This design was run with a modified .lib file in place of the original IHP SG13G2 PDK's. Gate delays, capacitances and power were changed (see the excerpt below), so these are not the results of the original IHP SG13G2. The PDK's .lef, .gds and wire RC files are unchanged.

===== src/rtl/ps2_rx_fifo.sv =====
// PS/2 device-to-host receiver: synchronised/deglitched inputs, 11-bit frame decode, FWFT output FIFO.
// Optional statistics counters are enabled by defining PS2_RX_STATS_EN.
module ps2_rx_fifo #(
   parameter int unsigned FILTER_LEN  = 4,
   parameter int unsigned TIMEOUT_CYC = 5000,
   parameter int unsigned FIFO_DEPTH  = 8,
   parameter int unsigned LVL_W       = 4
) (
   input  logic             clk,
   input  logic             rst_n,
   input  logic             ps2_clk_i,
   input  logic             ps2_data_i,
   output logic [7:0]       rx_data,
   output logic             rx_valid,
   input  logic             rx_ready,
   output logic [LVL_W-1:0] fifo_level,
   output logic             err_parity,
   output logic             err_frame,
   output logic             overflow,
`ifdef PS2_RX_STATS_EN
   input  logic             stat_clr,
   output logic [15:0]      stat_ok,
   output logic [15:0]      stat_perr,
   output logic [15:0]      stat_ferr,
   output logic [15:0]      stat_ovf,
`endif
   output logic             busy
);

   localparam int unsigned FLT_W = $clog2(FILTER_LEN + 1);
   localparam int unsigned TO_W  = $clog2(TIMEOUT_CYC + 1);
   localparam int unsigned PTR_W = $clog2(FIFO_DEPTH);

   typedef enum logic [2:0] {S_IDLE, S_START, S_DATA, S_PARITY, S_STOP} state_t;

   state_t r_state, w_next;

   logic [1:0]       r_clk_sync, r_dat_sync;
   logic [FLT_W-1:0] r_clk_fcnt, r_dat_fcnt;
   logic             r_clk_filt, r_dat_filt, r_clk_filt_d;
   logic             w_fall;
   logic [TO_W-1:0]  r_to_cnt;
   logic             w_timeout;
   logic [7:0]       r_sreg;
   logic [2:0]       r_bit_cnt;
   logic             r_par;
   logic             w_push_req, w_perr, w_ferr;
   logic             w_full, w_pop, w_wr, w_ovf;
   logic [7:0]       r_mem [FIFO_DEPTH];
   logic [PTR_W-1:0] r_wr_ptr, r_rd_ptr;
   logic [LVL_W-1:0] r_level;
   logic             r_err_parity, r_err_frame, r_overflow;

   always_ff @(posedge clk or negedge rst_n) begin
      if (!rst_n) begin
         r_clk_sync <= '1;
         r_dat_sync <= '1;
      end else begin
         r_clk_sync <= {r_clk_sync[0], ps2_clk_i};
         r_dat_sync <= {r_dat_sync[0], ps2_data_i};
      end
   end

   // Filtered level flips only after FILTER_LEN consecutive samples disagree with it
   always_ff @(posedge clk or negedge rst_n) begin
      if (!rst_n) begin
         r_clk_filt <= 1'b1;
         r_clk_fcnt <= '0;
      end else if (r_clk_sync[1] == r_clk_filt) begin
         r_clk_fcnt <= '0;
      end else if (r_clk_fcnt == FLT_W'(FILTER_LEN - 1)) begin
         r_clk_filt <= r_clk_sync[1];
         r_clk_fcnt <= '0;
      end else begin
         r_clk_fcnt <= r_clk_fcnt + FLT_W'(1);
      end
   end

   always_ff @(posedge clk or negedge rst_n) begin
      if (!rst_n) begin
         r_dat_filt <= 1'b1;
         r_dat_fcnt <= '0;
      end else if (r_dat_sync[1] == r_dat_filt) begin
         r_dat_fcnt <= '0;
      end else if (r_dat_fcnt == FLT_W'(FILTER_LEN - 1)) begin
         r_dat_filt <= r_dat_sync[1];
         r_dat_fcnt <= '0;
      end else begin
         r_dat_fcnt <= r_dat_fcnt + FLT_W'(1);
      end
   end

   always_ff @(posedge clk or negedge rst_n) begin
      if (!rst_n) r_clk_filt_d <= 1'b1;
      else        r_clk_filt_d <= r_clk_filt;
   end

   assign w_fall = r_clk_filt_d & ~r_clk_filt;

   always_ff @(posedge clk or negedge rst_n) begin
      if (!rst_n)                             r_to_cnt <= '0;
      else if (r_state == S_IDLE || w_fall)   r_to_cnt <= '0;
      else if (r_to_cnt != TO_W'(TIMEOUT_CYC)) r_to_cnt <= r_to_cnt + TO_W'(1);
   end

   assign w_timeout = (r_state != S_IDLE) && !w_fall && (r_to_cnt == TO_W'(TIMEOUT_CYC - 1));

   always_ff @(posedge clk or negedge rst_n) begin
      if (!rst_n) r_state <= S_IDLE;
      else        r_state <= w_next;
   end

   always_comb begin
      w_next = r_state;
      case (r_state)
         S_IDLE:   if (w_fall && !r_dat_filt) w_next = S_START;
         S_START:  w_next = S_DATA;
         S_DATA:   if (w_fall && r_bit_cnt == 3'd7) w_next = S_PARITY;
         S_PARITY: if (w_fall) w_next = S_STOP;
         S_STOP:   if (w_fall) w_next = S_IDLE;
         default:  w_next = S_IDLE;
      endcase
      if (w_timeout) w_next = S_IDLE;
   end

   always_comb begin
      w_push_req = 1'b0;
      w_perr     = 1'b0;
      w_ferr     = 1'b0;
      busy       = (r_state != S_IDLE);
      if (w_timeout) begin
         w_ferr = 1'b1;
      end else if (r_state == S_STOP && w_fall) begin
         if (!r_dat_filt)                w_ferr     = 1'b1;
         else if (^{r_sreg, r_par} == 1'b0) w_perr  = 1'b1;
         else                            w_push_req = 1'b1;
      end
   end

   always_ff @(posedge clk or negedge rst_n) begin
      if (!rst_n) begin
         r_sreg    <= '0;
         r_bit_cnt <= '0;
         r_par     <= 1'b0;
      end else if (w_timeout) begin
         r_sreg    <= '0;
         r_bit_cnt <= '0;
      end else begin
         case (r_state)
            S_START: r_bit_cnt <= '0;
            S_DATA: if (w_fall) begin
               r_sreg    <= {r_dat_filt, r_sreg[7:1]};
               r_bit_cnt <= r_bit_cnt + 3'd1;
            end
            S_PARITY: if (w_fall) r_par <= r_dat_filt;
            default: ;
         endcase
      end
   end

   // A pop in the same cycle frees the slot, so a push into a full FIFO is still accepted
   assign w_full = (r_level == LVL_W'(FIFO_DEPTH));
   assign w_pop  = rx_ready & (r_level != '0);
   assign w_wr   = w_push_req & (~w_full | w_pop);
   assign w_ovf  = w_push_req & w_full & ~w_pop;

   always_ff @(posedge clk or negedge rst_n) begin
      if (!rst_n) begin
         for (int unsigned i = 0; i < FIFO_DEPTH; i++) r_mem[i] <= '0;
      end else if (w_wr) begin
         r_mem[r_wr_ptr] <= r_sreg;
      end
   end

   always_ff @(posedge clk or negedge rst_n) begin
      if (!rst_n) begin
         r_wr_ptr <= '0;
         r_rd_ptr <= '0;
         r_level  <= '0;
      end else begin
         if (w_wr)  r_wr_ptr <= r_wr_ptr + PTR_W'(1);
         if (w_pop) r_rd_ptr <= r_rd_ptr + PTR_W'(1);
         case ({w_wr, w_pop})
            2'b10:   r_level <= r_level + LVL_W'(1);
            2'b01:   r_level <= r_level - LVL_W'(1);
            default: ;
         endcase
      end
   end

   always_ff @(posedge clk or negedge rst_n) begin
      if (!rst_n) begin
         r_err_parity <= 1'b0;
         r_err_frame  <= 1'b0;
         r_overflow   <= 1'b0;
      end else begin
         r_err_parity <= w_perr;
         r_err_frame  <= w_ferr;
         r_overflow   <= w_ovf;
      end
   end

   assign rx_data    = r_mem[r_rd_ptr];
   assign rx_valid   = (r_level != '0);
   assign fifo_level = r_level;
   assign err_parity = r_err_parity;
   assign err_frame  = r_err_frame;
   assign overflow   = r_overflow;

`ifdef PS2_RX_STATS_EN
   logic [15:0] r_stat_ok, r_stat_perr, r_stat_ferr, r_stat_ovf;

   always_ff @(posedge clk or negedge rst_n) begin
      if (!rst_n) begin
         r_stat_ok   <= '0;
         r_stat_perr <= '0;
         r_stat_ferr <= '0;
         r_stat_ovf  <= '0;
      end else if (stat_clr) begin
         r_stat_ok   <= '0;
         r_stat_perr <= '0;
         r_stat_ferr <= '0;
         r_stat_ovf  <= '0;
      end else begin
         if (w_wr   && r_stat_ok   != '1) r_stat_ok   <= r_stat_ok   + 16'd1;
         if (w_perr && r_stat_perr != '1) r_stat_perr <= r_stat_perr + 16'd1;
         if (w_ferr && r_stat_ferr != '1) r_stat_ferr <= r_stat_ferr + 16'd1;
         if (w_ovf  && r_stat_ovf  != '1) r_stat_ovf  <= r_stat_ovf  + 16'd1;
      end
   end

   assign stat_ok   = r_stat_ok;
   assign stat_perr = r_stat_perr;
   assign stat_ferr = r_stat_ferr;
   assign stat_ovf  = r_stat_ovf;
`endif

endmodule


===== config.mk =====
export PLATFORM = ihp-sg13g2
export DESIGN_NAME = ps2_rx_fifo
export DESIGN_NICKNAME = d
export VERILOG_FILES = /design/src/rtl/ps2_rx_fifo.sv
export SDC_FILE = /design/constraint.sdc
export NUM_CORES = 1
export LEC_CHECK = 0
export ABC_AREA = 1
export BUFFER_PORTS_ARGS = -buffer_cell sg13g2_buf_2
export CORE_MARGIN = 25
export CORE_UTILIZATION = 60
export DETAILED_ROUTE_END_ITERATION = 7
export HOLD_SLACK_MARGIN = 0.12
export LIB_FILES = /design/modified/sg13g2_stdcell_typ_1p20V_25C.lib
export MAX_ROUTING_LAYER = Metal4
export PLACE_DENSITY = 0.9
export SLEW_MARGIN = 10
export SYNTH_ARGS = -nofsm -noshare
export SYNTH_HDL_FRONTEND = slang
export SYNTH_SLANG_ARGS = --single-unit

===== constraint.sdc =====
create_clock -name clk -period 3.3 [get_ports clk]
set_input_delay 0.66 -clock clk [delete_from_list [all_inputs] [get_ports clk]]
set_output_delay 0.66 -clock clk [all_outputs]
set_load 0.02 [all_outputs]

===== ihp-sg13g2_excerpts/config.mk =====
# Some lines of ihp-sg13g2/config.mk
# A value set with ?= is a default, which the design's own settings replace.
export DONT_USE_CELLS += \
sg13g2_lgcp_1 \
sg13g2_sighold \
sg13g2_slgcp_1 \
sg13g2_dfrbp_2
export IO_PLACER_V ?= Metal2
export IO_PLACER_H ?= Metal3
export CORE_MARGIN ?= 17.5
export PLACE_DENSITY ?= 0.65
export MIN_ROUTING_LAYER    ?= Metal2
export MAX_ROUTING_LAYER    ?= Metal5

===== ihp-sg13g2_excerpts/tech.lef =====
# Some lines of ihp-sg13g2/lef/sg13g2_tech.lef
LAYER Metal2
  TYPE ROUTING ;
  DIRECTION VERTICAL ;
  PITCH 0.48 ;
  WIDTH 0.20 ;
END Metal2
LAYER Metal3
  TYPE ROUTING ;
  DIRECTION HORIZONTAL ;
  PITCH 0.42 ;
  WIDTH 0.20 ;
END Metal3
LAYER Metal4
  TYPE ROUTING ;
  DIRECTION VERTICAL ;
  PITCH 0.48 ;
  WIDTH 0.20 ;
END Metal4
LAYER Metal5
  TYPE ROUTING ;
  DIRECTION HORIZONTAL ;
  PITCH 0.42 ;
  WIDTH 0.20 ;
END Metal5
# Some lines of ihp-sg13g2/lef/sg13g2_stdcell.lef
SITE CoreSite
  CLASS CORE ;
  SIZE 0.48 BY 3.78 ;
END CoreSite

===== ihp-sg13g2_excerpts/setRC.tcl =====
# Some lines of ihp-sg13g2/setRC.tcl
# kohm/um and pF/um, for estimates until the routed wires are extracted.
set_layer_rc -layer Metal2 -resistance 2.53519E-03 -capacitance 1.69121E-04
set_layer_rc -layer Metal3 -resistance 1.54329E-03 -capacitance 1.82832E-04
set_layer_rc -layer Metal4 -resistance 6.31424E-04 -capacitance 1.66454E-04
set_layer_rc -layer Metal5 -resistance 6.84051E-04 -capacitance 8.57431E-05
set_wire_rc -signal -resistance 2.07259E-03 -capacitance 1.73072E-04
set_wire_rc -clock -resistance 2.48603E-03 -capacitance 1.44812E-04

===== ihp-sg13g2_excerpts/modified/cells.lib =====
/* modified .lib (not the original values) */
/* Excerpt of the modified library that the flow read. Cells: for some kinds of gate, the type with
   the most total area after synthesis of the first run. Some cells of the worst setup path after
   layout of the first run are included. Some of that path's arcs have their delay table, with only
   the index points near the path's slews and loads. Of an arc's conditions, only those that set its
   delay on the path are kept. The other tables are samples, cut to their first index points.
   Everything else is left out. */
/* /design/modified/sg13g2_stdcell_typ_1p20V_25C.lib (modified) */
library (sg13g2_stdcell_typ_1p20V_25C) {
  delay_model : table_lookup;
  capacitive_load_unit (1,pf);
  leakage_power_unit : "1pW";
  time_unit : "1ns";
  voltage_unit : "1V";
  input_threshold_pct_fall : 50;
  input_threshold_pct_rise : 50;
  nom_voltage : 1.2;
  output_threshold_pct_fall : 50;
  output_threshold_pct_rise : 50;
  slew_lower_threshold_pct_fall : 20;
  slew_lower_threshold_pct_rise : 20;
  slew_upper_threshold_pct_fall : 80;
  slew_upper_threshold_pct_rise : 80;
  power_lut_template (POWER_7x7ds1) {
    variable_1 : input_transition_time;
    variable_2 : total_output_net_capacitance;
  }
  lu_table_template (TIMING_DELAY_7x7ds1) {
    variable_1 : input_net_transition;
    variable_2 : total_output_net_capacitance;
  }
  power_lut_template (passive_POWER_7x1ds1) {
    variable_1 : input_transition_time;
  }
  cell (sg13g2_a21oi_1) {
    area : 9.072;
    cell_leakage_power : 105.319;
    pin (Y) {
      direction : "output";
      function : "!((A1*A2)+B1)";
      internal_power () {
        related_pin : "B1";
        rise_power (POWER_7x7ds1) {
          index_1 ("0.0186, 0.0966, 0.174");
          index_2 ("0.001, 0.0234");
          values ( \
            "0.00209454, 0.00251245", \
            "0.00203902, 0.00228001", \
            "0.00218285, 0.00220851" \
          );
        }
      }
    }
    pin (A1) {
      direction : "input";
      capacitance : 0.00286322;
    }
    pin (A2) {
      direction : "input";
      capacitance : 0.00289702;
    }
    pin (B1) {
      direction : "input";
      capacitance : 0.00273438;
    }
  }
  cell (sg13g2_a221oi_1) {
    area : 14.5152;
    pin (Y) {
      direction : "output";
      function : "!((A1*A2)+(B1*B2)+C1)";
      timing () {
        related_pin : "A2";
        timing_sense : negative_unate;
        timing_type : combinational;
        when : "(A1 * !B1 * !B2 * !C1)";
        cell_fall (TIMING_DELAY_7x7ds1) {
          index_1 ("0.0186, 0.0966");
          index_2 ("0.001, 0.0234");
          values ( \
            "0.0667951, 0.187931", \
            "0.106956, 0.23312" \
          );
        }
      }
    }
    pin (A1) {
      direction : "input";
      capacitance : 0.00281822;
    }
    pin (A2) {
      direction : "input";
      capacitance : 0.00285235;
    }
    pin (B1) {
      direction : "input";
      capacitance : 0.0027783;
    }
    pin (B2) {
      direction : "input";
      capacitance : 0.00286956;
    }
    pin (C1) {
      direction : "input";
      capacitance : 0.0027131;
    }
  }
  cell (sg13g2_a22oi_1) {
    area : 10.8486;
    pin (Y) {
      direction : "output";
      function : "!((A1*A2)+(B1*B2))";
      timing () {
        related_pin : "A1";
        timing_sense : negative_unate;
        timing_type : combinational;
        when : "(A2 * B1)";
        cell_rise (TIMING_DELAY_7x7ds1) {
          index_1 ("0.0966, 0.174, 0.3294");
          index_2 ("0.001, 0.0234, 0.039");
          values ( \
            "0.0992539, 0.264816, 0.374398", \
            "0.119367, 0.298361, 0.408923", \
            "0.14468, 0.35726, 0.474894" \
          );
        }
      }
    }
    pin (A1) {
      direction : "input";
      capacitance : 0.00294843;
    }
    pin (A2) {
      direction : "input";
      capacitance : 0.00294091;
    }
    pin (B1) {
      direction : "input";
      capacitance : 0.00288598;
    }
    pin (B2) {
      direction : "input";
      capacitance : 0.00286462;
    }
  }
  cell (sg13g2_and2_1) {
    area : 9.072;
    cell_leakage_power : 118.345;
    pin (X) {
      direction : "output";
      function : "(A*B)";
      timing () {
        related_pin : "A";
        timing_sense : positive_unate;
        timing_type : combinational;
        cell_rise (TIMING_DELAY_7x7ds1) {
          index_1 ("0.0186, 0.0966");
          index_2 ("0.001, 0.0234");
          values ( \
            "0.0861867, 0.175607", \
            "0.128033, 0.218719" \
          );
        }
      }
    }
    pin (A) {
      direction : "input";
      capacitance : 0.00261884;
    }
    pin (B) {
      direction : "input";
      capacitance : 0.0026122;
    }
  }
  cell (sg13g2_buf_2) {
    area : 9.072;
    cell_leakage_power : 205.146;
    pin (X) {
      direction : "output";
      function : "A";
      timing () {
        related_pin : "A";
        timing_sense : positive_unate;
        timing_type : combinational;
        cell_rise (TIMING_DELAY_7x7ds1) {
          index_1 ("0.0186, 0.0966, 0.174");
          index_2 ("0.001, 0.0468");
          values ( \
            "0.109894, 0.247356", \
            "0.183276, 0.322857", \
            "0.230757, 0.373241" \
          );
        }
      }
    }
    pin (A) {
      direction : "input";
      capacitance : 0.00293357;
    }
  }
  cell (sg13g2_buf_8) {
    area : 23.5872;
    pin (X) {
      direction : "output";
      function : "A";
      timing () {
        related_pin : "A";
        timing_sense : positive_unate;
        timing_type : combinational;
        cell_rise (TIMING_DELAY_7x7ds1) {
          index_1 ("0.174, 0.3294");
          index_2 ("0.001, 0.1872");
          values ( \
            "0.231821, 0.380742", \
            "0.301534, 0.459203" \
          );
        }
      }
    }
    pin (A) {
      direction : "input";
      capacitance : 0.00959367;
    }
  }
  cell (sg13g2_dfrbpq_1) {
    area : 48.9888;
    cell_leakage_power : 760.669;
    pin (Q) {
      direction : "output";
      function : "IQ";
    }
    pin (CLK) {
      direction : "input";
      capacitance : 0.00293586;
      internal_power () {
        rise_power (passive_POWER_7x1ds1) {
          index_1 ("0.0186, 0.0966, 0.174");
          values ( \
            "0.00640714, 0.00618309, 0.0061984" \
          );
        }
      }
    }
    pin (D) {
      direction : "input";
      capacitance : 0.0015048;
    }
    pin (RESET_B) {
      direction : "input";
      capacitance : 0.00539186;
    }
    ff (IQ,IQN) {
      clear : "RESET_B'";
      clocked_on : "CLK";
      next_state : "D";
    }
  }
  cell (sg13g2_dfrbpq_2) {
    area : 50.8032;
    pin (Q) {
      direction : "output";
      function : "IQ";
      timing () {
        related_pin : "CLK";
        timing_sense : non_unate;
        timing_type : rising_edge;
        cell_rise (TIMING_DELAY_7x7ds1) {
          index_1 ("0.0186, 0.0966");
          index_2 ("0.001, 0.0468");
          values ( \
            "0.314861, 0.449781", \
            "0.385453, 0.520356" \
          );
        }
      }
    }
    pin (CLK) {
      direction : "input";
      capacitance : 0.0029458;
    }
    pin (D) {
      direction : "input";
      capacitance : 0.00150868;
    }
    pin (RESET_B) {
      direction : "input";
      capacitance : 0.00543856;
    }
    ff (IQ,IQN) {
      clear : "RESET_B'";
      clocked_on : "CLK";
      next_state : "D";
    }
  }
  cell (sg13g2_inv_1) {
    area : 5.4432;
    cell_leakage_power : 85.6844;
    pin (Y) {
      direction : "output";
      function : "!(A)";
    }
    pin (A) {
      direction : "input";
      capacitance : 0.00232263;
    }
  }
  cell (sg13g2_inv_4) {
    area : 10.8864;
    pin (Y) {
      direction : "output";
      function : "!(A)";
      timing () {
        related_pin : "A";
        timing_sense : negative_unate;
        timing_type : combinational;
        cell_fall (TIMING_DELAY_7x7ds1) {
          index_1 ("0.0966, 0.174, 0.3294");
          index_2 ("0.001, 0.0936");
          values ( \
            "0.0534071, 0.196521", \
            "0.0666896, 0.253217", \
            "0.0832575, 0.3381" \
          );
        }
      }
    }
    pin (A) {
      direction : "input";
      capacitance : 0.00908909;
    }
  }
  cell (sg13g2_mux2_1) {
    area : 18.144;
    cell_leakage_power : 263.583;
    pin (X) {
      direction : "output";
      function : "(!S*A0)+(S*A1)";
      timing () {
        related_pin : "A0";
        timing_sense : positive_unate;
        timing_type : combinational;
        cell_rise (TIMING_DELAY_7x7ds1) {
          index_1 ("0.0186, 0.0966");
          index_2 ("0.001, 0.0234, 0.039");
          values ( \
            "0.156303, 0.296019, 0.38384", \
            "0.226563, 0.366938, 0.454949" \
          );
        }
      }
    }
    pin (A0) {
      direction : "input";
      capacitance : 0.00244688;
    }
    pin (A1) {
      direction : "input";
      capacitance : 0.00253846;
    }
    pin (S) {
      direction : "input";
      capacitance : 0.00444427;
    }
  }
  cell (sg13g2_nand2_1) {
    area : 7.2576;
    cell_leakage_power : 72.3086;
    pin (Y) {
      direction : "output";
      function : "!(A*B)";
      timing () {
        related_pin : "A";
        timing_sense : negative_unate;
        timing_type : combinational;
        cell_rise (TIMING_DELAY_7x7ds1) {
          index_1 ("0.0186, 0.0966");
          index_2 ("0.001, 0.0234");
          values ( \
            "0.0424827, 0.162429", \
            "0.0817295, 0.242189" \
          );
        }
      }
    }
    pin (A) {
      direction : "input";
      capacitance : 0.00320338;
    }
    pin (B) {
      direction : "input";
      capacitance : 0.00330571;
    }
  }
  cell (sg13g2_nor2_1) {
    area : 7.2576;
    cell_leakage_power : 118.581;
    pin (Y) {
      direction : "output";
      function : "!(A+B)";
      internal_power () {
        related_pin : "B";
        rise_power (POWER_7x7ds1) {
          index_1 ("0.0186, 0.0966");
          index_2 ("0.001, 0.0234");
          values ( \
            "0.0011594, 0.00137625", \
            "0.0011161, 0.00124478" \
          );
        }
      }
    }
    pin (A) {
      direction : "input";
      capacitance : 0.0031319;
    }
    pin (B) {
      direction : "input";
      capacitance : 0.00300663;
    }
  }
  cell (sg13g2_nor2_2) {
    area : 10.8864;
    pin (Y) {
      direction : "output";
      function : "!(A+B)";
      timing () {
        related_pin : "A";
        timing_sense : negative_unate;
        timing_type : combinational;
        cell_rise (TIMING_DELAY_7x7ds1) {
          index_1 ("0.0186, 0.0966, 0.174");
          index_2 ("0.0234, 0.039, 0.0648");
          values ( \
            "0.120009, 0.171263, 0.255652", \
            "0.154695, 0.206848, 0.291715", \
            "0.181625, 0.23682, 0.323377" \
          );
        }
      }
    }
    pin (A) {
      direction : "input";
      capacitance : 0.00597742;
    }
    pin (B) {
      direction : "input";
      capacitance : 0.00577245;
    }
  }
  cell (sg13g2_o21ai_1) {
    area : 9.072;
    cell_leakage_power : 132.972;
    pin (Y) {
      direction : "output";
      function : "!((A1+A2)*B1)";
      timing () {
        related_pin : "A1";
        timing_sense : negative_unate;
        timing_type : combinational;
        cell_rise (TIMING_DELAY_7x7ds1) {
          index_1 ("0.0186, 0.0966, 0.174");
          index_2 ("0.001, 0.0234");
          values ( \
            "0.130341, 0.436073", \
            "0.185929, 0.499262", \
            "0.222074, 0.553342" \
          );
        }
      }
    }
    pin (A1) {
      direction : "input";
      capacitance : 0.00377614;
    }
    pin (A2) {
      direction : "input";
      capacitance : 0.00374147;
    }
    pin (B1) {
      direction : "input";
      capacitance : 0.00359479;
    }
  }
  cell (sg13g2_or3_1) {
    area : 12.7008;
    cell_leakage_power : 145.088;
    pin (X) {
      direction : "output";
      function : "(A+B+C)";
      timing () {
        related_pin : "A";
        timing_sense : positive_unate;
        timing_type : combinational;
        cell_rise (TIMING_DELAY_7x7ds1) {
          index_1 ("0.0186, 0.0966, 0.174");
          index_2 ("0.001, 0.0234");
          values ( \
            "0.0987713, 0.202261", \
            "0.161326, 0.26542", \
            "0.203856, 0.30962" \
          );
        }
      }
    }
    pin (A) {
      direction : "input";
      capacitance : 0.00316496;
    }
    pin (B) {
      direction : "input";
      capacitance : 0.00308371;
    }
    pin (C) {
      direction : "input";
      capacitance : 0.00293176;
    }
  }
  cell (sg13g2_xnor2_1) {
    area : 14.5152;
    cell_leakage_power : 223.982;
    pin (Y) {
      direction : "output";
      function : "!(A^B)";
      timing () {
        related_pin : "A";
        timing_sense : non_unate;
        timing_type : combinational;
        cell_rise (TIMING_DELAY_7x7ds1) {
          index_1 ("0.0186, 0.0966");
          index_2 ("0.001, 0.0234");
          values ( \
            "0.0821381, 0.281487", \
            "0.123726, 0.33006" \
          );
        }
      }
    }
    pin (A) {
      direction : "input";
      capacitance : 0.00500339;
    }
    pin (B) {
      direction : "input";
      capacitance : 0.0045286;
    }
  }
}

(results with the modified .lib)
---- The excerpt's cells in the synthesized netlist of the first run ----
instances and area
  cell              count  area (sq um)
  dfrbpq_1          118    5,780.7
  nor2_1            155    1,124.9
  a21oi_1           88     798.3
  inv_1             71     386.5
  nor2_2            14     152.4
  a221oi_1          10     145.2
  xnor2_1           8      116.1
  o21ai_1           12     108.9
  nand2_1           13     94.3
  a22oi_1           7      75.9
  buf_2             8      72.6
  inv_4             6      65.3
  or3_1             5      63.5
  mux2_1            3      54.4
  buf_8             2      47.2
  and2_1            4      36.3
  other types (16)  100    1,007.0
  all cells         624    10,129.5

---- Cell delays on the worst setup path of the routed design of the first run ----
With extracted wires. A load is pins plus wire; the timer also models wire resistance, so a delay can differ from the table's value at that load.
launch
  kind .................................... reg-to-output
  launch clock arrival .................... 0.9780 ns
arcs
  cell      arc       edges         input wire delay (ns)  input slew (ns)  load capacitance (pF)  arc delay (ns)
  dfrbpq_2  CLK to Q  rise to rise  0.0000                 0.0756           0.0377                 0.4744
  inv_4     A to Y    rise to fall  0.0003                 0.1628           0.0146                 0.0912
  nor2_2    A to Y    fall to rise  0.0001                 0.0642           0.0549                 0.2435
  buf_8     A to X    rise to rise  0.0012                 0.2698           0.0263                 0.2957
  a221oi_1  A2 to Y   rise to fall  0.0003                 0.0736           0.0062                 0.1240
  a22oi_1   A1 to Y   fall to rise  0.0001                 0.1103           0.0090                 0.1627
  buf_2     A to X    rise to rise  0.0001                 0.1468           0.0240                 0.2849
at the end point
  arrival ................................. 2.6569 ns
  required time ........................... 2.6400 ns
  path slack .............................. -0.0169 ns

(results with the modified .lib)
==> reports/summary.txt, run 1 <==
htree depth = 5
I/O pin cnt = 22
Placement Setup Slack = 0.4437 ns
routability congestion estimate = 0.5898
Worst Setup End Kind = output port
count of different cell masters after synthesis = 32
Hold Violations, Final = 0
Min-Delay Path Class = register to register
final slew viol count = 0
Worst Path Required = 2.64 ns
detailed placement HPWL = 12900 um
switching power total = 1.265 mW
max cap viols = 0
Cell Int Power = 2.243 mW
drt via density = 6.307
TritonRoute pass-1 iters = 5
drt wl/cell = 24.93 um
first-pass GRT wire length = 30360 um
Static Leak = 567.2 nW
type of the worst setup path = register to output port
vias in the first global route = 4613
Worst slew margin = 80.62%
nets = 745
Horiz. Die Dim = 179.9 um
initial antenna violation count = 0
failing checks = max-fanout violations, negative setup slack
Fmax = 0.3015 GHz
Row Count = 33
clock root buffer = buf_4
Routed Antenna Nets = 0
Sw Ratio = 36.05%
CTS max path bufs = 3
GRT Total Usage = 11.20%
vias = 4718
synthesis-stage register bit count = 118
Worst VDD drop = 0.003121 V
Tap Cells = 0
status = finished, violations left
Critical Path Fanout Max = 8
share of post-route cells with drive strength above 1 = 20.72%
Iter 0 DRT Violations = 282
Ys Warns = 1
crit path DAT = 2.66 ns
Mean Syn Cell Area = 16.23 sq um
final worst slack = -0.01691 ns
setup tns final = -0.04780 ns
clock group share of total power = 30.9%
syn nets = 629
count of buffers from port buffering = 21
Sequential Power Share = 39.7%
core area = 16110 sq um
minimum clock period after layout = 3.317 ns
crit start category = register
die area = 32380 sq um
cells after synthesis = 624
CTS clk-pin slew, worst paths = 0.08 ns
die height = 179.9 um
Synth Cell Area = 10130 sq um
RSZ-0062 raised after global routing = true
Final Setup Violations = 4
Inserted Diodes = 0
largest net degree at the start of global routing = 17
combinational fraction of design power = 29.4%
drt total wl = 18650 um
clk sinks = 118
max-fanout violation count = 1
post-route clock period utilization = 100.5%
Clock Skew = 0.02415 ns
worst skew pair latency = 0.99 ns
Area Growth Syn to Fin = 16.55%
power density cells = 297.2 nW/um^2
drt drc = 0
Initial Utilization = 62.89%
overflow left after global routing = 0
CTS tree = done
TritonCTS buffer count = 49
Worst-Margin Slew = 0.4859 ns
Seq/Total Area, Yosys = 57.07%
path summary, 6_finish.rpt:
kind                            slack [ns]  cells past startpoint       endpoint           from
worst max register to register        0.37                     20       r_mem[7]      r_sreg[4]
worst max-delay path                 -0.02                      6     rx_data[1]    r_rd_ptr[0]
worst min-delay path                  0.40                      0  r_clk_sync[1]  r_clk_sync[0]
min in group asynchronous             0.57                      2  fifo_level[2]          rst_n
worst min register to register        0.40                      0  r_clk_sync[1]  r_clk_sync[0]
max in group asynchronous             1.78                      3       r_mem[8]          rst_n
power groups by stage:
stage / combinational [mW] / clock (mW) / sequential, mW
finish: 1.03 / 1.08 / 1.39
global route: 1.14 / 1.17 / 1.41
CTS: 0.981 / 1.09 / 1.39
detailed placement: 0.891 / 0 / 1.41
global placement: 0.845 / 0 / 1.40
floorplan: 0.590 / 0 / 1.38
kinds of logic after synthesis:
family	synth area share [%]
AND/OR/NAND/NOR	21.92
AO/OA/AOI/OAI	11.68
XOR/XNOR	1.433
flip-flops	57.07
multiplexers	0.5374
buffers and inverters	7.362
Yosys cell counts (all sizes together):
master / count / area, sq um
nor2: 169 / 1277
dfrbpq: 118 / 5781
a21oi: 90 / 827.4
inv: 89 / 560.6
nor3: 45 / 459.0
buf: 19 / 185.1
nor2b: 19 / 190.5
nand2: 15 / 116.1
o21ai: 12 / 108.9
a221oi: 10 / 145.2
xnor2: 8 / 116.1
a22oi: 7 / 75.94
or3: 5 / 63.50
and2: 4 / 36.29
mux2: 3 / 54.43
nor4: 3 / 32.66
a21o: 2 / 25.40
xor2: 2 / 29.03
and3: 1 / 12.70
nand3: 1 / 9.072
nand3b: 1 / 12.70
nand4: 1 / 10.89
routing by layer:
| layer | up-vias | global-route usage (%) | wire length (um) |
|---|---|---|---|
| Metal5 | - | - | 0 |
| Metal1 | 2374 | - | - |
| Metal3 | 176 | 10.85 | 7032 |
| Metal2 | 2168 | 22.87 | 10740 |
| Metal4 | 0 | 0 | 876 |
placed cells by master, fill, tap and decap left out, types with 2 or more instances in the layout:
| cell | count |
|---|---|
| dfrbpq_2 | 2 |
| and2_1 | 4 |
| mux2_1 | 3 |
| nor3_2 | 8 |
| buf_4 | 34 |
| inv_2 | 12 |
| inv_1 | 68 |
| a22oi_1 | 7 |
| dlygate4sd3_1 | 3 |
| nor2b_1 | 13 |
| dfrbpq_1 | 116 |
| a21oi_1 | 86 |
| xor2_1 | 2 |
| buf_1 | 46 |
| nor2b_2 | 6 |
| o21ai_1 | 12 |
| nor4_1 | 2 |
| buf_8 | 24 |
| a21o_1 | 2 |
| nor2_2 | 17 |
| a221oi_1 | 10 |
| inv_4 | 7 |
| inv_8 | 2 |
| nor2_1 | 152 |
| xnor2_1 | 8 |
| or3_1 | 5 |
| buf_2 | 35 |
| a21oi_2 | 4 |
| nor3_1 | 37 |
| nand2_2 | 2 |
| nand2_1 | 13 |
cell type report:
type | count | area [sq um]
clock buffer | 59 | 947.1
fill | 664 | 4300
inverter | 89 | 569.7
multi-input combinational | 398 | 3647
sequential | 118 | 5784
timing repair buffer | 84 | 858.2
sequential cells by signal (all words and copies together), names as in the netlist, 4 cells and up:
signal,flops
r_mem,64
r_to_cnt,13
r_sreg,8
fifo_level,4
what timing repair did:
item / CTS / global route
setup endpoints to repair: 8 / 8
hold buffers: 3 / 0
gates resized for setup: 28 / 10
pin swaps: 3 / 5
endpoints found under the hold margin: 3 / 0
cloned: 0 / 0
setup buffers: 3 / 0
worst max-delay path: stages, from the launching register on:
cell	delay (ns)
dfrbpq_2	0.47
inv_4	0.09
nor2_2	0.24
buf_8	0.30
a221oi_1	0.12
a22oi_1	0.16
buf_2	0.28
metrics by stage:
stage / util (%) / power, mW / cells / instance area (sq um) / hold slack, ns
finish: 73.30 / 3.509 / 748 / 11810 / 0.3994
global route: 73.30 / 3.726 / 748 / 11810 / 0.4031
CTS: 72.79 / 3.456 / 748 / 11720 / 0.4058
detailed placement: 65.51 / 2.300 / 683 / 10550 / 0.3627
global placement: 65.51 / 2.241 / 683 / 10550 / 0.3587
floorplan: - / 1.974 / 624 / 10130 / 0.3540
Power figures use the tool's default switching activity.
==> inputs of run 2 (changes only) <==
PLACE_DENSITY = 0.89   (was 0.9)
(results with the modified .lib)
==> run 2 against run 1 <==
  * The flow still finishes with violations (max-fanout violations, negative setup slack)
  * Fmax shrank 1.9%
  * Combinational power about the same
  * Worst hold slack got worse by 0.14 ns
  * Clock power hardly changed
  * Non-clock buffer count grew 1
  * Via count grew 3.7%
  * Critical endpoint unchanged
  * Global-route usage up 0.17 points
  * Wire length increased by 3.9%
  * First-iteration DRC count up 32%
  * Count of clock-buffer cells in the layout stayed put
  * Sequential power barely moved
==> reports/summary.txt, run 2 (same netlist as run 1, synthesis figures left out) <==
die area = 32380 sq um
final slew viol count = 0
Tap Cells = 0
share of post-route cells with drive strength above 1 = 20.43%
Row Count = 33
Cell Int Power = 2.234 mW
GRT Total Usage = 11.37%
Sequential Power Share = 39.8%
post-route clock period utilization = 102.5%
drt total wl = 19380 um
clock group share of total power = 31.1%
drt drc = 0
combinational fraction of design power = 29.1%
TritonRoute pass-1 iters = 4
Pwr Total = 3.506 mW
vias = 4892
Routed Antenna Nets = 0
minimum clock period after layout = 3.382 ns
Inserted Diodes = 0
largest reg by FF count = r_mem
detailed placement HPWL = 13370 um
most common cell after layout, fill and taps aside = nor2_1
max cap viols = 0
crit start category = register
Area Growth Syn to Fin = 16.16%
routability congestion estimate = 0.5780
drt wl/cell = 25.87 um
Worst Path Required = 2.64 ns
I/O pin cnt = 22
FF/Latch Area = 5784 sq um
vias in the first global route = 4695
Sw Ratio = 36.28%
TritonCTS buffer count = 49
Fmax = 0.2957 GHz
Critical Path Fanout Max = 8
Worst-Margin Slew = 0.5036 ns
CTS tree = done
Clock Skew = 0.02286 ns
crit path DAT = 2.72 ns
Initial Utilization = 62.89%
Final Setup Violations = 6
worst skew pair latency = 0.99 ns
largest net degree at the start of global routing = 17
number of flip-flops in the largest register = 64
Placement Setup Slack = 0.3456 ns
Iter 0 DRT Violations = 373
count of buffers from port buffering = 21
final worst slack = -0.08235 ns
Hold Violations, Final = 0
failing checks = max-fanout violations, negative setup slack
CTS max path bufs = 3
Worst Setup End Kind = output port
Multi-input gate area = 3616 sq um
nets = 746
initial antenna violation count = 0
Fillers = 646
clock root buffer = buf_4
type of the worst setup path = register to output port
Static Leak = 578.4 nW
largest registers = r_mem x64, r_to_cnt x13, r_sreg x8
Design Area, Final = 11770 sq um
most frequent cells in the layout = nor2_1 (153), dfrbpq_1 (116), a21oi_1 (87)
core area = 16110 sq um
CTS clk-pin slew, worst paths = 0.08 ns
status = finished, violations left
clk sinks = 118
power density cells = 298.0 nW/um^2
Min-Delay Path Class = input pin to async pin
max-fanout violation count = 1
htree depth = 5
Worst VDD drop = 0.003538 V
RSZ-0062 raised after global routing = true
drt via density = 6.531
Cell Area, Placed = 10560 sq um
overflow left after global routing = 0
Worst slew margin = 79.92%
Horiz. Die Dim = 179.9 um
first-pass GRT wire length = 30740 um
Hold Worst Slack = 0.2546 ns
die height = 179.9 um
switching power total = 1.272 mW
==> run 2: cell count changes in the layout (fill, tap and decap cells not counted), sizes merged <==
cell,delta
buf,+1
==> run 2: per-layer routing <==
| layer | wire (um) | vias up | track usage [%] |
|---|---|---|---|
| Metal1 | - | 2370 | - |
| Metal2 | 10530 | 2269 | 22.57 |
| Metal3 | 7532 | 253 | 11.33 |
| Metal4 | 1318 | 0 | 0.2261 |
| Metal5 | 0 | - | - |
==> run 2: worst paths after layout <==
check	from	endpoint	slack, ns	cells past startpoint
worst max-delay path	r_rd_ptr[0]	rx_data[1]	-0.08	6
worst min-delay path	rst_n	r_sreg[1]	0.25	1
worst max register to register	r_sreg[4]	r_mem[12]	0.29	19
worst min register to register	r_clk_sync[0]	r_clk_sync[1]	0.39	0
max in group asynchronous	rst_n	r_mem[34]	1.85	3
min in group clk	r_clk_sync[0]	r_clk_sync[1]	0.39	0
==> run 2: final cells by class <==
class	instances	share of cell area, %
clock buffer	59	8.049
inverter	89	4.857
multi-input combinational	398	30.73
sequential	118	49.16
timing repair buffer	85	7.201
==> run 2: power by group through the flow <==
stage / clock network, mW / registers (mW) / logic, mW
global route: 1.17 / 1.41 / 1.13
detailed placement: 0 / 1.41 / 0.885
global placement: 0 / 1.40 / 0.828
finish: 1.09 / 1.40 / 1.02
floorplan: 0 / 1.38 / 0.590
CTS: 1.09 / 1.39 / 0.947
==> run 2: critical path, cell delays in order (launching register included) <==
cell      delay (ns)
dfrbpq_2        0.46
buf_8           0.24
buf_8           0.19
mux2_1          0.36
a22oi_1         0.12
a22oi_1         0.11
buf_2           0.25
==> run 2: stage by stage <==
| stage | cells | setup TNS [ns] | utilization, % |
|---|---|---|---|
| after floorplan | 624 | 0 | - |
| after global placement | 681 | 0 | 65.55 |
| after detailed placement | 681 | 0 | 65.55 |
| after CTS | 746 | 0 | 72.46 |
| after global routing | 749 | -1.413 | 73.05 |
| final | 749 | -0.2202 | 73.05 |
==> run 2: what timing repair did <==
item                                    4_1_cts  5_1_grt
setup buffers                                 3        3
cloned                                        0        0
endpoints found under the setup margin        8        8
gates resized for setup                      19       10
hold endpoints to repair                      3        0
hold buffers                                  3        0
pin swaps                                     2        2
==> inputs of run 3 (changes only) <==
--- a/config.mk
+++ b/config.mk
@@ -8,6 +8,8 @@
 export ABC_AREA = 1
 export BUFFER_PORTS_ARGS = -buffer_cell sg13g2_buf_2
+export CELL_PAD_IN_SITES_DETAIL_PLACEMENT = 0
+export CELL_PAD_IN_SITES_GLOBAL_PLACEMENT = 1
 export CORE_MARGIN = 25
-export CORE_UTILIZATION = 60
+export CORE_UTILIZATION = 49
 export DETAILED_ROUTE_END_ITERATION = 7
 export HOLD_SLACK_MARGIN = 0.12
==> constraint.sdc (replaced) <==
create_clock -name clk -period 3.3 [get_ports clk]
set_input_delay 0.825 -clock clk [delete_from_list [all_inputs] [get_ports clk]]
set_output_delay 0.825 -clock clk [all_outputs]
set_load 0.02 [all_outputs]
(results with the modified .lib)
==> run 3 against run 2 <==
  * The flow still finishes with violations (max-fanout violations, negative setup slack)
  * Clock skew fell by 0.010 ns
  * Count of clock-buffer cells in the layout stayed put
  * Via count down 8.3%
  * Combinational power decreased by 4%
  * Largest cell class unchanged
  * Largest power group is now clock
==> reports/summary.txt, run 3 (same netlist as run 1, synthesis figures left out) <==
Critical Path Fanout Max = 7
max incr delay on CP = 0.45 ns
Hold Violations, Final = 0
Tap Cells = 0
hold_buf cts = 0
Fillers = 983
Area Growth Syn to Fin = 22.28%
Horiz. Die Dim = 193.8 um
FF-to-FF Start = r_sreg[7]
Worst Path Required = 2.47 ns
Cell Area, Placed = 10570 sq um
CTS max path bufs = 3
share of post-route cells with drive strength above 1 = 20.67%
final slew viol count = 0
Worst Setup End Kind = output port
Iter 0 DRT Violations = 279
Min-Delay Path Class = input pin to register
hold wc startpoint = ps2_clk_i
type of the worst setup path = register to output port
vias = 4487
Clock Skew = 0.01284 ns
minimum clock period after layout = 3.355 ns
Inserted Diodes = 0
WL Metal3 = 7218 um
largest net degree at the start of global routing = 17
post-route clock period utilization = 101.7%
power density cells = 337.1 nW/um^2
first-pass GRT wire length = 29300 um
Static Leak = 942.2 nW
Multi-input gate area = 3620 sq um
clock root buffer = buf_8
RSZ-0062 raised after global routing = true
Final Setup Violations = 4
slowest cell on the critical path = dfrbpq_2
GRT Total Usage = 9.326%
Worst-Margin Slew = 0.4742 ns
clk sinks = 118
htree depth = 5
crit start category = register
Fmax = 0.2981 GHz
CTS tree = done
most frequent cells in the layout = nor2_1 (153), dfrbpq_1 (116), a21oi_1 (87)
FF/Latch Area = 5784 sq um
crit path DAT = 2.53 ns
detailed placement HPWL = 12580 um
nets = 747
I/O pin cnt = 22
Row Count = 37
core area = 20010 sq um
final worst slack = -0.05480 ns
TritonRoute pass-1 iters = 4
drt drc = 0
largest reg by FF count = r_mem
Worst VDD drop = 0.005512 V
Design Area, Final = 12390 sq um
number of flip-flops in the largest register = 64
CP cell instances = inv_4 -> nor2_2 -> buf_2 -> a221oi_1 -> a22oi_1 -> buf_2
crit path from = r_rd_ptr[0]
status = finished, violations left
max-fanout violation count = 1
crit path buf inv count = 3
failing checks = max-fanout violations, negative setup slack
routability congestion estimate = 0.5491
TritonCTS buffer count = 49
Worst slew margin = 81.09%
Pwr Total = 4.176 mW
drt via density = 5.983
Routed Antenna Nets = 0
die height = 193.8 um
vias in the first global route = 4671
CTS clk-pin slew, worst paths = 0.05 ns
most common cell after layout, fill and taps aside = nor2_1
Crit path top cell by count = buf_2
Metal4 routed WL = 496 um
Metal2 WL = 9947 um
largest registers = r_mem x64, r_to_cnt x13, r_sreg x8
max cap viols = 0
CP delay by family, top = buffers and inverters
worst skew pair latency = 0.86 ns
drt total wl = 17660 um
overflow left after global routing = 0
count of buffers from port buffering = 21
drt wl/cell = 23.55 um
initial antenna violation count = 0
Initial Utilization = 50.63%
die area = 37550 sq um
-- run 3: cell count changes in the layout (fill, tap and decap cells not counted) --
cell	before	now
buf_4	34	2
buf_16	0	17
buf_8	25	38
buf_1	45	48
buf_2	37	40
dlygate4sd3_1	3	0
inv_2	13	12
inv_4	7	8
nor2b_1	14	13
nor2b_2	5	6
-- run 3: metal layers --
metal   part of all wire (%)  vias up  GRT usage [%]
Metal4                   2.8        0         0.1799
Metal1                     -     2365              -
Metal5                     0        -              -
Metal3                    41       98          9.791
Metal2                    56     2024          17.87
-- run 3: timing repair --
action                                  in CTS  in global routing
pin swaps                                    3                  2
setup buffers                                6                  0
resized for setup                           30                  3
endpoints found under the setup margin       8                  8
hold endpoints to repair                     0                  0
-- run 3: worst register-to-register path, delay by kind of cell, from the launching register on --
kind | cells | stage delay [ns]
AO/OA/AOI/OAI | 1 | 0.10
buffers and inverters | 5 | 0.80
flip-flops | 1 | 0.51
AND/OR/NAND/NOR | 13 | 1.25
-- run 3: worst paths after layout --
check | endpoint | slack, ns | depth (start not counted)
max | rx_data[3] | -0.05 | 6
min | r_clk_sync[0] | 0.17 | 2
max reg2reg | r_mem[12] | 0.38 | 19
min reg2reg | r_dat_sync[1] | 0.38 | 0
max in group asynchronous | r_mem[12] | 1.67 | 3
min in group asynchronous | r_clk_sync[0] | 0.48 | 1
-- run 3: power by group --
| group | switching (mW) | total (mW) | internal, mW |
|---|---|---|---|
| combinational | 0.649 | 0.976 | 0.327 |
| clock | 0.599 | 1.80 | 1.20 |
| sequential | 0.121 | 1.40 | 1.28 |
| total | 1.37 | 4.18 | 2.81 |
-- run 3: per-stage QoR --
stage,setup WS (ns),std cells,TNS (ns),hold WS [ns],util (%)
2_1_floorplan,0.7989,624,0,0.3540,-
3_3_place_gp,0.4512,685,0,0.3570,52.85
3_5_place_dp,0.4431,685,0,0.3580,52.85
4_1_cts,-0.06981,750,-0.2297,0.1416,61.88
5_1_grt,-0.2523,750,-1.458,0.1262,61.92
6_report,-0.05480,750,-0.1533,0.1680,61.92
-- run 3: layout make-up --
| class | instances | area share, % |
|---|---|---|
| repair buffers | 86 | 6.562 |
| flip-flops and latches | 118 | 46.70 |
| inverters | 89 | 4.643 |
| multi-input cells | 398 | 29.22 |
| clock buffers | 59 | 12.88 |
